[src/rtl/bus_master_pkg.sv]
// Shared definitions for the bus_master peripheral-bus sequencer.
//   - State encodings (IDLE, SETUP, STROBE, HOLD, TURN) and the matching state_e enum.
//   - Default timing constants for the top-level parameters.
//   - cnt_width(): phase-counter width, the clog2 of the longest phase (at least 1 bit).
package bus_master_pkg;

  localparam logic [2:0] IDLE   = 3'd0;
  localparam logic [2:0] SETUP  = 3'd1;
  localparam logic [2:0] STROBE = 3'd2;
  localparam logic [2:0] HOLD   = 3'd3;
  localparam logic [2:0] TURN   = 3'd4;

  typedef enum logic [2:0] {
    StIdle   = IDLE,
    StSetup  = SETUP,
    StStrobe = STROBE,
    StHold   = HOLD,
    StTurn   = TURN
  } state_e;

  localparam int DefSetupCyc  = 2;
  localparam int DefStrobeCyc = 3;
  localparam int DefHoldCyc   = 1;
  localparam int DefTurnCyc   = 2;

  // A phase of N cycles loads N-1, so clog2(N) bits suffice; never less than 1 bit.
  function automatic int cnt_width(input int a, input int b, input int c, input int d);
    int m;
    m = a;
    if (b > m) m = b;
    if (c > m) m = c;
    if (d > m) m = d;
    return (m < 2) ? 1 : $clog2(m);
  endfunction

endpackage

[src/rtl/bus_phase_timer.sv]
// Loadable phase down-counter for bus_master.
// Ports:
//   clk_i       system clock
//   rst_i       synchronous active-high reset (counter cleared)
//   load_i      load strobe; load_val_i is taken on this edge
//   load_val_i  value to load (phase length minus one)
//   done_o      high while the count is zero
// Without a load the count decrements and saturates at zero.
module bus_phase_timer #(
  parameter int unsigned CntW = 2
) (
  input  logic            clk_i,
  input  logic            rst_i,
  input  logic            load_i,
  input  logic [CntW-1:0] load_val_i,
  output logic            done_o
);

  logic [CntW-1:0] cnt_q;

  always_ff @(posedge clk_i) begin
    if (rst_i) begin
      cnt_q <= '0;
    end else if (load_i) begin
      cnt_q <= load_val_i;
    end else if (cnt_q != '0) begin
      cnt_q <= cnt_q - CntW'(1);
    end
  end

  assign done_o = (cnt_q == '0);

endmodule

[src/rtl/bus_master.sv]
// Sequencer for the external parallel peripheral bus.
// Accepts single read/write requests on a valid/ready handshake and generates address,
// chip-select and strobe timing: IDLE -> SETUP -> STROBE -> HOLD -> (TURN on reads) -> IDLE.
// Ports:
//   clk, rst            clock, synchronous active-high reset
//   req_valid/req_ready request handshake (ready high only in IDLE)
//   req_we/addr/wdata   request fields, latched on accept
//   rsp_valid           one-cycle completion pulse on return to IDLE
//   rsp_rdata           last captured read data
//   busy                high whenever not IDLE
//   bus_out/bus_oe      per-bit pad drive value and output enable
//   bus_in              per-bit pad input value
//   addr_o, cs_n        address pins, active-low chip select
//   wr_n, rd_n          active-low write / read strobes
// Optional: define BUS_MASTER_INPUT_SYNC_EN to pass bus_in through a two-flop synchronizer;
// STROBE is then extended by 2 cycles and capture happens on its final cycle.
// All outputs are registered; output registers are updated from the next state.
module bus_master
  import bus_master_pkg::*;
#(
  parameter int DATA_W     = 8,
  parameter int ADDR_W     = 4,
  parameter int SETUP_CYC  = DefSetupCyc,
  parameter int STROBE_CYC = DefStrobeCyc,
  parameter int HOLD_CYC   = DefHoldCyc,
  parameter int TURN_CYC   = DefTurnCyc
) (
  input  logic              clk,
  input  logic              rst,
  input  logic              req_valid,
  output logic              req_ready,
  input  logic              req_we,
  input  logic [ADDR_W-1:0] req_addr,
  input  logic [DATA_W-1:0] req_wdata,
  output logic              rsp_valid,
  output logic [DATA_W-1:0] rsp_rdata,
  output logic              busy,
  output logic [DATA_W-1:0] bus_out,
  output logic [DATA_W-1:0] bus_oe,
  input  logic [DATA_W-1:0] bus_in,
  output logic [ADDR_W-1:0] addr_o,
  output logic              cs_n,
  output logic              wr_n,
  output logic              rd_n
);

  logic [DATA_W-1:0] cap_data;

`ifdef BUS_MASTER_INPUT_SYNC_EN
  localparam int StrobeLen = STROBE_CYC + 2;

  logic [DATA_W-1:0] sync1_q, sync2_q;

  always_ff @(posedge clk) begin
    if (rst) begin
      sync1_q <= '0;
      sync2_q <= '0;
    end else begin
      sync1_q <= bus_in;
      sync2_q <= sync1_q;
    end
  end

  assign cap_data = sync2_q;
`else
  localparam int StrobeLen = STROBE_CYC;

  assign cap_data = bus_in;
`endif

  localparam int CntW     = cnt_width(SETUP_CYC, StrobeLen, HOLD_CYC, TURN_CYC);
  localparam int TurnLoad = (TURN_CYC > 0) ? TURN_CYC - 1 : 0;

  state_e            state_q;
  logic              we_q;
  logic              req_ready_q, rsp_valid_q, busy_q;
  logic [DATA_W-1:0] rsp_rdata_q, bus_oe_q, bus_out_q;
  logic [ADDR_W-1:0] addr_q;
  logic              cs_n_q, wr_n_q, rd_n_q;

  logic              tmr_load;
  logic [CntW-1:0]   tmr_val;
  logic              tmr_done;

  // Load the next phase length on the same edge that enters that phase.
  always_comb begin
    tmr_load = 1'b0;
    tmr_val  = '0;
    unique case (state_q)
      StIdle: begin
        if (req_valid) begin
          tmr_load = 1'b1;
          tmr_val  = CntW'(SETUP_CYC - 1);
        end
      end
      StSetup: begin
        if (tmr_done) begin
          tmr_load = 1'b1;
          tmr_val  = CntW'(StrobeLen - 1);
        end
      end
      StStrobe: begin
        if (tmr_done) begin
          tmr_load = 1'b1;
          tmr_val  = CntW'(HOLD_CYC - 1);
        end
      end
      StHold: begin
        if (tmr_done && !we_q && (TURN_CYC > 0)) begin
          tmr_load = 1'b1;
          tmr_val  = CntW'(TurnLoad);
        end
      end
      default: ;
    endcase
  end

  bus_phase_timer #(
    .CntW(CntW)
  ) u_timer (
    .clk_i     (clk),
    .rst_i     (rst),
    .load_i    (tmr_load),
    .load_val_i(tmr_val),
    .done_o    (tmr_done)
  );

  always_ff @(posedge clk) begin
    if (rst) begin
      state_q     <= StIdle;
      we_q        <= 1'b0;
      req_ready_q <= 1'b1;
      rsp_valid_q <= 1'b0;
      rsp_rdata_q <= '0;
      busy_q      <= 1'b0;
      bus_oe_q    <= '0;
      bus_out_q   <= '0;
      addr_q      <= '0;
      cs_n_q      <= 1'b1;
      wr_n_q      <= 1'b1;
      rd_n_q      <= 1'b1;
    end else begin
      rsp_valid_q <= 1'b0;
      unique case (state_q)
        StIdle: begin
          if (req_valid) begin
            state_q     <= StSetup;
            we_q        <= req_we;
            req_ready_q <= 1'b0;
            busy_q      <= 1'b1;
            addr_q      <= req_addr;
            cs_n_q      <= 1'b0;
            bus_oe_q    <= {DATA_W{req_we}};
            bus_out_q   <= req_we ? req_wdata : '0;
          end
        end
        StSetup: begin
          if (tmr_done) begin
            state_q <= StStrobe;
            wr_n_q  <= ~we_q;
            rd_n_q  <= we_q;
          end
        end
        StStrobe: begin
          if (tmr_done) begin
            state_q <= StHold;
            wr_n_q  <= 1'b1;
            rd_n_q  <= 1'b1;
            if (!we_q) rsp_rdata_q <= cap_data;
          end
        end
        StHold: begin
          if (tmr_done) begin
            cs_n_q    <= 1'b1;
            bus_oe_q  <= '0;
            bus_out_q <= '0;
            // TURN keeps the bus idle after a read before anyone may drive it again.
            if (!we_q && (TURN_CYC > 0)) begin
              state_q <= StTurn;
            end else begin
              state_q     <= StIdle;
              rsp_valid_q <= 1'b1;
              req_ready_q <= 1'b1;
              busy_q      <= 1'b0;
            end
          end
        end
        StTurn: begin
          if (tmr_done) begin
            state_q     <= StIdle;
            rsp_valid_q <= 1'b1;
            req_ready_q <= 1'b1;
            busy_q      <= 1'b0;
          end
        end
        default: state_q <= StIdle;
      endcase
    end
  end

  assign req_ready = req_ready_q;
  assign rsp_valid = rsp_valid_q;
  assign rsp_rdata = rsp_rdata_q;
  assign busy      = busy_q;
  assign bus_oe    = bus_oe_q;
  assign bus_out   = bus_out_q;
  assign addr_o    = addr_q;
  assign cs_n      = cs_n_q;
  assign wr_n      = wr_n_q;
  assign rd_n      = rd_n_q;

endmodule

[config.mk]
export PLATFORM = ihp-sg13g2
export DESIGN_NAME = bus_master
export DESIGN_NICKNAME = d
export VERILOG_FILES = /design/src/rtl/bus_master_pkg.sv /design/src/rtl/bus_phase_timer.sv /design/src/rtl/bus_master.sv
export SDC_FILE = /design/constraint.sdc
export NUM_CORES = 1
export LEC_CHECK = 0
export ABC_AREA = 1
export BUFFER_PORTS_ARGS = -buffer_cell sg13g2_buf_2
export CORE_MARGIN = 30
export CORE_UTILIZATION = 45
export DETAILED_ROUTE_END_ITERATION = 6
export MAX_ROUTING_LAYER = Metal4
export PLACE_DENSITY = 0.78
export SLEW_MARGIN = 10
export SYNTH_ARGS = -nofsm -noshare
export SYNTH_HDL_FRONTEND = slang
export SYNTH_SLANG_ARGS = --single-unit
[constraint.sdc]
create_clock -name clk -period 1.5 [get_ports clk]
set_clock_uncertainty 0.15 [all_clocks]
set_input_delay 0.3 -clock clk [delete_from_list [all_inputs] [get_ports clk]]
set_output_delay 0.3 -clock clk [all_outputs]
set_load 0.01 [all_outputs]
After elaboration in Yosys (flattened, before gate mapping)

Index checks and enable logic that the tools add are counted.
Widths: inputs -> output; s select.

Output and inout port bits: 34
Input bits: 24
Bits in registers: 40
Logic and storage cells: 82

Add/subtract/negate cells: 1
Bitwise logic cells: 1
Reductions and logical operators: 16
Muxes and demuxes: 41
Equal/unequal tests: 10

Operators by type and width:

| operator            | number |
|---|---|
| $mux 8              | 4 |
| $pmux 8 s2          | 2 |
| $mux 3              | 6 |
| $mux 1              | 17 |
| $pmux 3 s5          | 1 |
| $ne 2x2->1 const B  | 6 |
| $reduce_and 5->1    | 2 |
| $pmux 1 s3          | 3 |
| $reduce_and 3->1    | 3 |
| $pmux 1 s2          | 4 |
| $reduce_bool 2->1   | 4 |
| $eq 3x2->1 const B  | 2 |
| $mux 2              | 3 |
| $pmux 2 s3          | 1 |
| $eq 3x1->1 const B  | 1 |
| $eq 3x3->1 const B  | 1 |
| $logic_not 3->1     | 1 |
| $reduce_bool 3->1   | 1 |
| $logic_not 2->1     | 1 |
| $reduce_and 2->1    | 1 |
| $reduce_or 2->1     | 1 |
| $sub 2x1->2 const B | 1 |
| $logic_and 1x1->1   | 1 |
| $logic_not 1->1     | 1 |
| $not 1->1           | 1 |

Depth between registers and ports, before layout

Gate-level depths: netlist (run 1).

Word-level depth: 5
Depth in mapped cells: 8

Hierarchy

From an unflattened synthesis (run 1), not the netlist that was laid out.

Cell total of the unflattened synthesis: 179
Area, all modules: 2813.8 um^2

By module, submodules not included:

| module          | seq. area each (um^2) | area each (um^2) | cells each | times used |
|---|---|---|---|---|
| bus_master      | 1518.7                | 2588.8           | 163        | 1 |
| bus_phase_timer | 98.0                  | 225.0            | 16         | 1 |

Least setup slack after synthesis (run 1)

OpenSTA, ideal clock, no wires.

Path kind: input to register
Start: input rst
End: register addr_q[0] (netlist: addr_o[0])
Setup slack: 0.450 ns
Stages on the path: 5
Path buffers: 2
Data required time: 1.227 ns
Data arrival time: 0.777 ns
Cell sequence: buf_1 -> inv_1 -> buf_2 -> o21ai_1 -> a21oi_1

RTL lines:

| item                 | RTL line          | source |
|---|---|---|
| from (decl)          | bus_master.sv:29  | `input logic rst,` |
| to (signal assigned) | bus_master.sv:151 | `addr_q <= req_addr;` |
| to (decl)            | bus_master.sv:78  | `logic [ADDR_W-1:0] addr_q;` |

Final worst setup path (run 1)

Start: register state_q[1]
End: register bus_out_q[2] (netlist: bus_out[2])

Longest elaborated chain between the ends: 3

Ends and longest elaborated chain:

| item                                                             | RTL line          | source |
|---|---|---|
| from (decl)                                                      | bus_master.sv:74  | `state_e state_q;` |
| from (signal assigned)                                           | bus_master.sv:130 | `state_q <= StIdle;` |
| from (signal assigned)                                           | bus_master.sv:147 | `state_q <= StSetup;` |
| from (signal assigned)                                           | bus_master.sv:159 | `state_q <= StStrobe;` |
| $eq 3x2->1 / $logic_not 3->1 (equally long branches)             | bus_master.sv:144 | `unique case (state_q)` |
| $ne 2x2->1 (no line) / $reduce_bool 2->1 (equally long branches) | -                 |  |
| $reduce_and 3->1 (no line)                                       | -                 |  |
| to (signal assigned)                                             | bus_master.sv:154 | `bus_out_q <= req_we ? req_wdata : '0;` |
| to (decl)                                                        | bus_master.sv:77  | `logic [DATA_W-1:0] rsp_rdata_q, bus_oe_q, bus_out_q;` |

Several ways; a longest one is shown, not always the timed one.
A chain may end at the register's enable or synchronous reset.

==> impl_metrics.ini, run 1 <==
[critical_path]
worst_r2r_path_depth = 8
reg2reg_to = bus_out[2]$_SDFFE_PP0P_
cpPeakStageDelay_ps = 220
crit_type = reg -> reg
cp_common_cell = nor2_2
crit_fanout = 8
crit_chain = nor2_2 -> inv_1 -> nor2_2 -> nand2_2 -> nor2b_2 -> buf_1 -> a22oi_1 -> nor2_1
cp-endpoint = bus_out[2]$_SDFFE_PP0P_
r2r-start = state_q[1]$_SDFFE_PP0P_
r2r_setup_slack_ps = 240
critPathLaunchType = register
worstPathRequired_ps = 1440
cp-startpoint = state_q[1]$_SDFFE_PP0P_
cp_data_arrival_time_ps = 1200
cp_slowest_cell = dfrbpq_1
endpoint_kind = register

[detailed_routing]
metal3_wirelength_mm = 2.27
wl_per_cell_um = 22.4
dr_total_vias = 1290
firstDrtPassIters = 4
drc = 0
wl_mm = 6.03
viasPerCell = 4.80
wl_metal2_mm = 3.70
drtAntennaViolNets = 0
drtIter0Drc = 41
wl_metal4_um = 57

[final_layout]
syn2layout_area_growth_pct = 32.5
fin_nets = 288
drive_gt1_share_pct = 27.5
final_util_pct = 61.6
n_fill_cell = 339
n_antenna_cell = 0

[floorplanning]
die_w_um = 138
io_pins = 58
die_y_um = 138
coreArea_um2 = 5840
rows = 20
tap-cell-count = 0
die_area_um2 = 19000
start_util_pct = 46.5

[grt]
grt_pass1_wl_mm = 8.96
grt_util_all_layers_pct = 6.07
grt_pass1_vias = 1293
grt_remaining_overflow = 0
grt_max_degree = 9
antenna_found_initial = 0

[placed_design]
port_buffers = 57
gp_congestion = 0.624
hpwlAfterDp_mm = 4.95
place_ws_ps = 270

[sta]
fin_crit_ps = 1260
fin_crit_sh_pct = 84.3
fanout_violations = 0
worst_pin_slew_ps = 159
rsz0062_at_grt = no
drv_slew = 0
layout_setup_ws_ps = 236
timing.fmax_ghz = 0.791
timing.slew.headroom_pct = 93.7
hold_viol_final = 0
setup-violations-final = 0
fin_setup_tns_ps = 0

[outcome]
outcome = finished, final reports clean

[clock_tree]
htree_num_levels = 3
cts_inserted_buffers = 9
path_clk_slew_ps = 40
hold_buffers = 0
cts_sinks = 33
insertion_delay_ps = 220
ctsResizeCount = 0
tritoncts = built
cts_max_path_buffers = 2
postCtsSetupRepairBufs = 0
root_buffer = buf_4

[yosys]
ys_warn_count = 1
synth-seq-cells = 33
synthCells = 166
synth_area_per_cell_um2 = 16.4
yosysUniqueCellTypes = 19
syn_area_um2 = 2720
seq_area_frac_synth_pct = 59.5

[flow_run]
cap_violations = 0

[worst_hold_path]
hold_path.class = in -> reg

[power_and_ir_drop]
total_power_mw = 2.78
pwr_density_cell_nw_per_um2 = 771
leakage_nw = 154
ir_drop_mv = 9.09
==> state kept, by name, indices dropped and copies added (netlist names) <==
signal / count
u_timer.cnt_q: 2
bus_oe: 1
busy: 1
wr_n: 1
bus_out: 8
we_q: 1
rd_n: 1
req_ready: 1
state_q: 3
rsp_valid: 1
addr_o: 4
cs_n: 1
rsp_rdata: 8
==> report_power, final <==
group          switching, mW  internal (mW)
Sequential            0.0871           1.49
Clock                  0.216          0.233
Combinational          0.457          0.290
Total                  0.760           2.02
==> worst max-delay path, delay by kind of cell (launching register included) <==
| family | cells | cell delay [ps] |
|---|---|---|
| simple gates | 5 | 430 |
| buf+inv | 2 | 220 |
| flops | 1 | 220 |
| compound gates | 1 | 110 |
==> worst min path at each step <==
| stage | to | cells after the start | from |
|---|---|---|---|
| after detailed placement | rsp_rdata[6]$_SDFFE_PP0P_ | 2 | rsp_rdata[6]$_SDFFE_PP0P_ |
| after global routing | bus_out[1]$_SDFFE_PP0P_ | 3 | req_wdata[1] |
| final | bus_out[6]$_SDFFE_PP0P_ | 3 | req_wdata[6] |
| after CTS | rsp_rdata[3]$_SDFFE_PP0P_ | 3 | bus_in[3] |
| after global placement | addr_o[1]$_SDFFE_PP0P_ | 2 | addr_o[1]$_SDFFE_PP0P_ |
| after floorplan | u_timer.cnt_q[1]$_SDFFE_PP0P_ | 2 | u_timer.cnt_q[0]$_SDFFE_PP0P_ |
==> per-stage QoR <==
step | std cells | hold WS [ps] | area (um2)
5_1_grt | 269 | 116 | 3600
3_3_place_gp | 253 | 124 | 3430
2_1_floorplan | 198 | 124 | 2950
6_report | 269 | 130 | 3600
3_5_place_dp | 253 | 128 | 3430
4_1_cts | 269 | 124 | 3600
==> cells by family after synthesis <==
group / Yosys count / share of synthesized area [%]
other: 1 / 0.267
AOI/OAI and AO/OA: 45 / 15.7
buffers and inverters: 36 / 8.75
and+or+nand+nor: 51 / 15.8
DFF: 33 / 59.5
==> layout make-up <==
class | instances | area (um2) | share of cell area [%]
clock inverters | 7 | 38.1 | 1.06
repair buffers | 67 | 590 | 16.4
tie cells | 33 | 240 | 6.65
inverters | 24 | 131 | 3.63
flip-flops and latches | 33 | 1620 | 44.9
clock buffers | 9 | 131 | 3.63
multi-input cells | 96 | 856 | 23.8
==> Yosys cell counts <==
cell type | n | area share (%)
dfrbpq_1 | 33 | 59
inv_1 | 24 | 4.8
a21oi_1 | 21 | 7.0
nand2_1 | 21 | 5.6
o21ai_1 | 15 | 5.0
nor2_1 | 14 | 3.7
buf_1 | 9 | 2.4
a22oi_1 | 8 | 3.2
nand3_1 | 4 | 1.3
nor2_2 | 4 | 1.6
nand4_1 | 3 | 1.2
buf_2 | 2 | 0.67
nand2_2 | 2 | 0.80
a221oi_1 | 1 | 0.53
buf_8 | 1 | 0.87
nand2b_2 | 1 | 0.53
nand3b_1 | 1 | 0.47
nor2b_2 | 1 | 0.47
tiehi | 1 | 0.27
==> layer usage <==
metal | share of wire [%] | vias up | GRT usage (%)
Metal5 | 0 | - | -
Metal1 | - | 729 | -
Metal4 | 0.95 | 0 | 0
Metal3 | 38 | 18 | 5.95
Metal2 | 61 | 543 | 12.3
==> placed cells by master, fill, tap and decap left out, drive strengths merged <==
| cell | netlist | final |
|---|---|---|
| dfrbpq | 33 | 33 |
| a221oi | 1 | 1 |
| nand2b | 1 | 1 |
| a22oi | 8 | 8 |
| nand3b | 1 | 1 |
| nor2 | 18 | 18 |
| nand4 | 3 | 3 |
| tiehi | 1 | 33 |
| inv | 24 | 31 |
| buf | 12 | 76 |
| a21oi | 21 | 21 |
| nand2 | 23 | 23 |
| o21ai | 15 | 15 |
| nor2b | 1 | 1 |
| nand3 | 4 | 4 |
(Power assumes the default switching activity.)
==> inputs of run 2 (changes only) <==
Clock period 1.5 ns to 1.3 ns, I/O delays scaled along.
==> impl_metrics.ini, run 2 (synthesis gave the netlist of run 1 again) <==
[outcome]
outcome = finished, final reports clean

[clock_tree]
path_clk_slew_ps = 40
cts_max_path_buffers = 2
tritoncts = built
ctsResizeCount = 0
postCtsSetupRepairBufs = 0
cts_sinks = 33
hold_buffers = 0
insertion_delay_ps = 220
cts_inserted_buffers = 9
root_buffer = buf_4
htree_num_levels = 3

[critical_path]
endpoint_kind = register
crit_chain = nor2_2 -> inv_1 -> nor2_2 -> nand2_2 -> nor2b_2 -> buf_1 -> a22oi_1 -> nor2_1
worst_r2r_path_depth = 8
cp.buffers_inverters = 2
crit_fanout = 8
cpPeakStageDelay_ps = 220
cp_data_arrival_time_ps = 1130
worstPathRequired_ps = 1240
path_depth = 8
crit_family = simple AND/OR/NAND/NOR gates
crit_type = reg -> reg
critPathLaunchType = register
cp_slowest_cell = dfrbpq_1
cp_common_cell = nor2_2

[detailed_routing]
drtAntennaViolNets = 0
drc = 0
wl_mm = 5.93
drtIter0Drc = 35
viasPerCell = 4.79
wl_per_cell_um = 21.8
firstDrtPassIters = 4
dr_total_vias = 1303

[worst_hold_path]
hold_depth = 3
hold_path.class = in -> reg

[power_and_ir_drop]
power_frac_comb_pct = 27.8
total_power_mw = 3.24
swShare_pct = 27.6
pwr_density_cell_nw_per_um2 = 893
p_int_mw = 2.34
p_seq_share_pct = 56.3
leakage_nw = 150
ir_drop_mv = 21.5
pwr-share-clk_pct = 16.0
p_sw_uw = 892

[final_layout]
n_fill_cell = 339
multi_input_area_um2 = 856
final_common_cell = buf_2
fin_nets = 291
syn2layout_area_growth_pct = 33.3
final_area_um2 = 3620
n_antenna_cell = 0
final_cell_mix = buf_2, dfrbpq_1, tiehi
final-seq-area_um2 = 1620
drive_gt1_share_pct = 27.2

[grt]
grt_remaining_overflow = 0
antenna_found_initial = 0
grt_pass1_vias = 1389
grt_pass1_wl_mm = 9.15
grt_util_all_layers_pct = 6.12
grt_max_degree = 9

[sta]
layout_setup_ws_ps = 109
timing.fmax_ghz = 0.840
worst_pin_slew_ps = 172
drv_slew = 0
fin_crit_ps = 1190
fin_crit_sh_pct = 91.6
rsz0062_at_grt = no
setup-violations-final = 0
timing.slew.headroom_pct = 93.1
hold_ws_ps = 92.6
hold_viol_final = 0
fin_setup_tns_ps = 0
fanout_violations = 0

[placed_design]
hpwlAfterDp_mm = 4.95
post_dp_cell_area_um2 = 3440
gp_congestion = 0.631
port_buffers = 57
place_ws_ps = 127

[floorplanning]
io_pins = 58
rows = 20
die_area_um2 = 19000
die_y_um = 138
tap-cell-count = 0
coreArea_um2 = 5840
start_util_pct = 46.5
die_w_um = 138

[flow_run]
cap_violations = 0
==> run 2: path summary, 6_finish.rpt <==
kind | startpoint | to | slack, ps
worst min register to register | rsp_rdata[3]$_SDFFE_PP0P_ | rsp_rdata[3]$_SDFFE_PP0P_ | 130
worst max-delay path | state_q[1]$_SDFFE_PP0P_ | bus_out[5]$_SDFFE_PP0P_ | 110
worst min-delay path | req_wdata[0] | bus_out[0]$_SDFFE_PP0P_ | 90
worst max register to register | state_q[1]$_SDFFE_PP0P_ | bus_out[5]$_SDFFE_PP0P_ | 110
==> run 2: layer usage <==
layer / track usage (%) / vias up / part of all wire [%] / routed length, um
Metal5: - / - / 0 / 0
Metal4: 0 / 0 / 0.88 / 52
Metal3: 6.15 / 14 / 38 / 2260
Metal2: 12.2 / 548 / 61 / 3620
Metal1: - / 741 / - / -
==> run 2: power by group through the flow <==
stage	clock, mW	sequential, mW	combinational [mW]
after floorplan	0	1.86	0.519
after global placement	0	1.83	0.867
after detailed placement	0	1.84	0.885
after CTS	0.535	1.82	0.890
after global routing	0.572	1.84	1.02
final	0.517	1.82	0.899
==> run 2: worst min-delay path, cell delays in order <==
cell and delay [ps]:
buf_2 60, a22oi_1 80, nor2_1 40
==> run 2: area by class of cell <==
cell class              instances  share of cell area (%)
clock buffers                   9                    3.61
clock inverters                 7                    1.05
inverters                      24                    3.61
multi-input cells              96                    23.6
flip-flops and latches         33                    44.6
tie cells                      33                    6.61
repair buffers                 70                    16.9
==> run 2: stage by stage <==
stage,cells,utilization (%)
floorplan,198,-
global placement,254,58.9
detailed placement,254,58.9
CTS,270,61.8
global route,272,62.0
finish,272,62.0
==> inputs of run 3 (changes only) <==
Settings changed: CORE_UTILIZATION 45 to 50, PLACE_DENSITY 0.78 to 0.85.
==> impl_metrics.ini, run 3 (synthesis gave the netlist of run 1 again) <==
[sta]
timing.slew.headroom_pct = 93.5
fanout_violations = 0
worst_pin_slew_ps = 164
fin_crit_sh_pct = 92.2
hold_viol_final = 0
rsz0062_at_grt = no
timing.fmax_ghz = 0.834
fin_setup_tns_ps = 0
drv_slew = 0
setup-violations-final = 0
fin_crit_ps = 1200
hold_ws_ps = 53.5
layout_setup_ws_ps = 101

[power_and_ir_drop]
total_power_mw = 3.23
pwr_density_cell_nw_per_um2 = 893
ir_drop_mv = 24.9
leakage_nw = 122

[clock_tree]
tritoncts = built
postCtsSetupRepairBufs = 0
htree_num_levels = 3
ctsResizeCount = 0
cts_sinks = 33
hold_buffers = 0
root_buffer = buf_4
cts_max_path_buffers = 2
path_clk_slew_ps = 40
insertion_delay_ps = 220
cts_inserted_buffers = 9

[critical_path]
cp_data_arrival_time_ps = 1140
cp_slowest_cell = dfrbpq_1
cpPeakStageDelay_ps = 220
worstPathRequired_ps = 1240
crit_type = reg -> reg
endpoint_kind = register
crit_family = simple AND/OR/NAND/NOR gates
cp_common_cell = nor2_2
r2r_setup_slack_ps = 100
crit_fanout = 6
cp.buffers_inverters = 2
crit_chain = nor2_2 -> inv_1 -> nor2_2 -> nand2_2 -> nor2b_2 -> buf_2 -> a22oi_1 -> nor2_1
critPathLaunchType = register

[grt]
grt_max_degree = 9
grt_pass1_vias = 1354
antenna_found_initial = 0
grt_pass1_wl_mm = 9.22
grt_util_all_layers_pct = 6.84
grt_remaining_overflow = 0

[detailed_routing]
drtIter0Drc = 51
wl_mm = 6.27
drtAntennaViolNets = 0
wl_metal2_mm = 3.73
dr_total_vias = 1308
wl_per_cell_um = 23.2
metal3_wirelength_mm = 2.36
firstDrtPassIters = 4
wl_metal4_um = 176
viasPerCell = 4.84
drc = 0

[worst_hold_path]
hold_path.class = in -> reg

[placed_design]
hpwlAfterDp_mm = 5.05
port_buffers = 57
place_ws_ps = 129
place_inst = 254
post_dp_cell_area_um2 = 3450
gp_congestion = 0.611

[final_layout]
final_area_um2 = 3620
drive_gt1_share_pct = 28.5
final_util_pct = 68.6
finalNonFillerCells = 270
final_common_cell = buf_2
n_fill_cell = 266
n_antenna_cell = 0
final_cell_mix = buf_2, dfrbpq_1, tiehi
fin_nets = 289
syn2layout_area_growth_pct = 33.2

[floorplanning]
start_util_pct = 51.5
tap-cell-count = 0
die_w_um = 134
coreArea_um2 = 5270
die_y_um = 134
die_area_um2 = 17900
io_pins = 58
rows = 19

[outcome]
outcome = finished, final reports clean

[flow_run]
cap_violations = 0
## run 3: cell types whose count changed in the layout (fill, tap and decap cells not counted), sizes merged
cell and delta:
buf -2
## run 3: path summary, 6_finish.rpt
path	start	to	cells after the start
min	rst	state_q[1]$_SDFFE_PP0P_	2
min reg2reg	rsp_rdata[7]$_SDFFE_PP0P_	rsp_rdata[7]$_SDFFE_PP0P_	2
max	state_q[1]$_SDFFE_PP0P_	bus_out[6]$_SDFFE_PP0P_	8
max reg2reg	state_q[1]$_SDFFE_PP0P_	bus_out[6]$_SDFFE_PP0P_	8
## run 3: cell type report
cell class	count	area [um2]	area share [%]
multi-input combinational	96	856	23.7
inverter	24	131	3.61
sequential	33	1620	44.7
tie	33	240	6.62
clock buffer	9	131	3.61
clock inverter	7	38.1	1.05
timing repair buffer	68	608	16.8
## run 3: worst register-to-register path: stages, from the launching register on
cell,delay (ps)
dfrbpq_1,220
nor2_2,80
inv_1,60
nor2_2,70
nand2_2,90
nor2b_2,120
buf_2,130
a22oi_1,80
nor2_1,70
## run 3: report_power, final
part           total, mW  switching [mW]  internal (mW)
clock              0.521           0.251          0.269
combinational      0.885           0.538          0.347
sequential          1.83           0.105           1.72
## run 3: per-layer routing
layer / up-vias / GRT usage, % / share of wire, %
Metal3: 24 / 6.91 / 38
Metal2: 551 / 13.6 / 60
Metal4: 0 / 0 / 2.8
Metal5: - / - / 0
Metal1: 733 / - / -
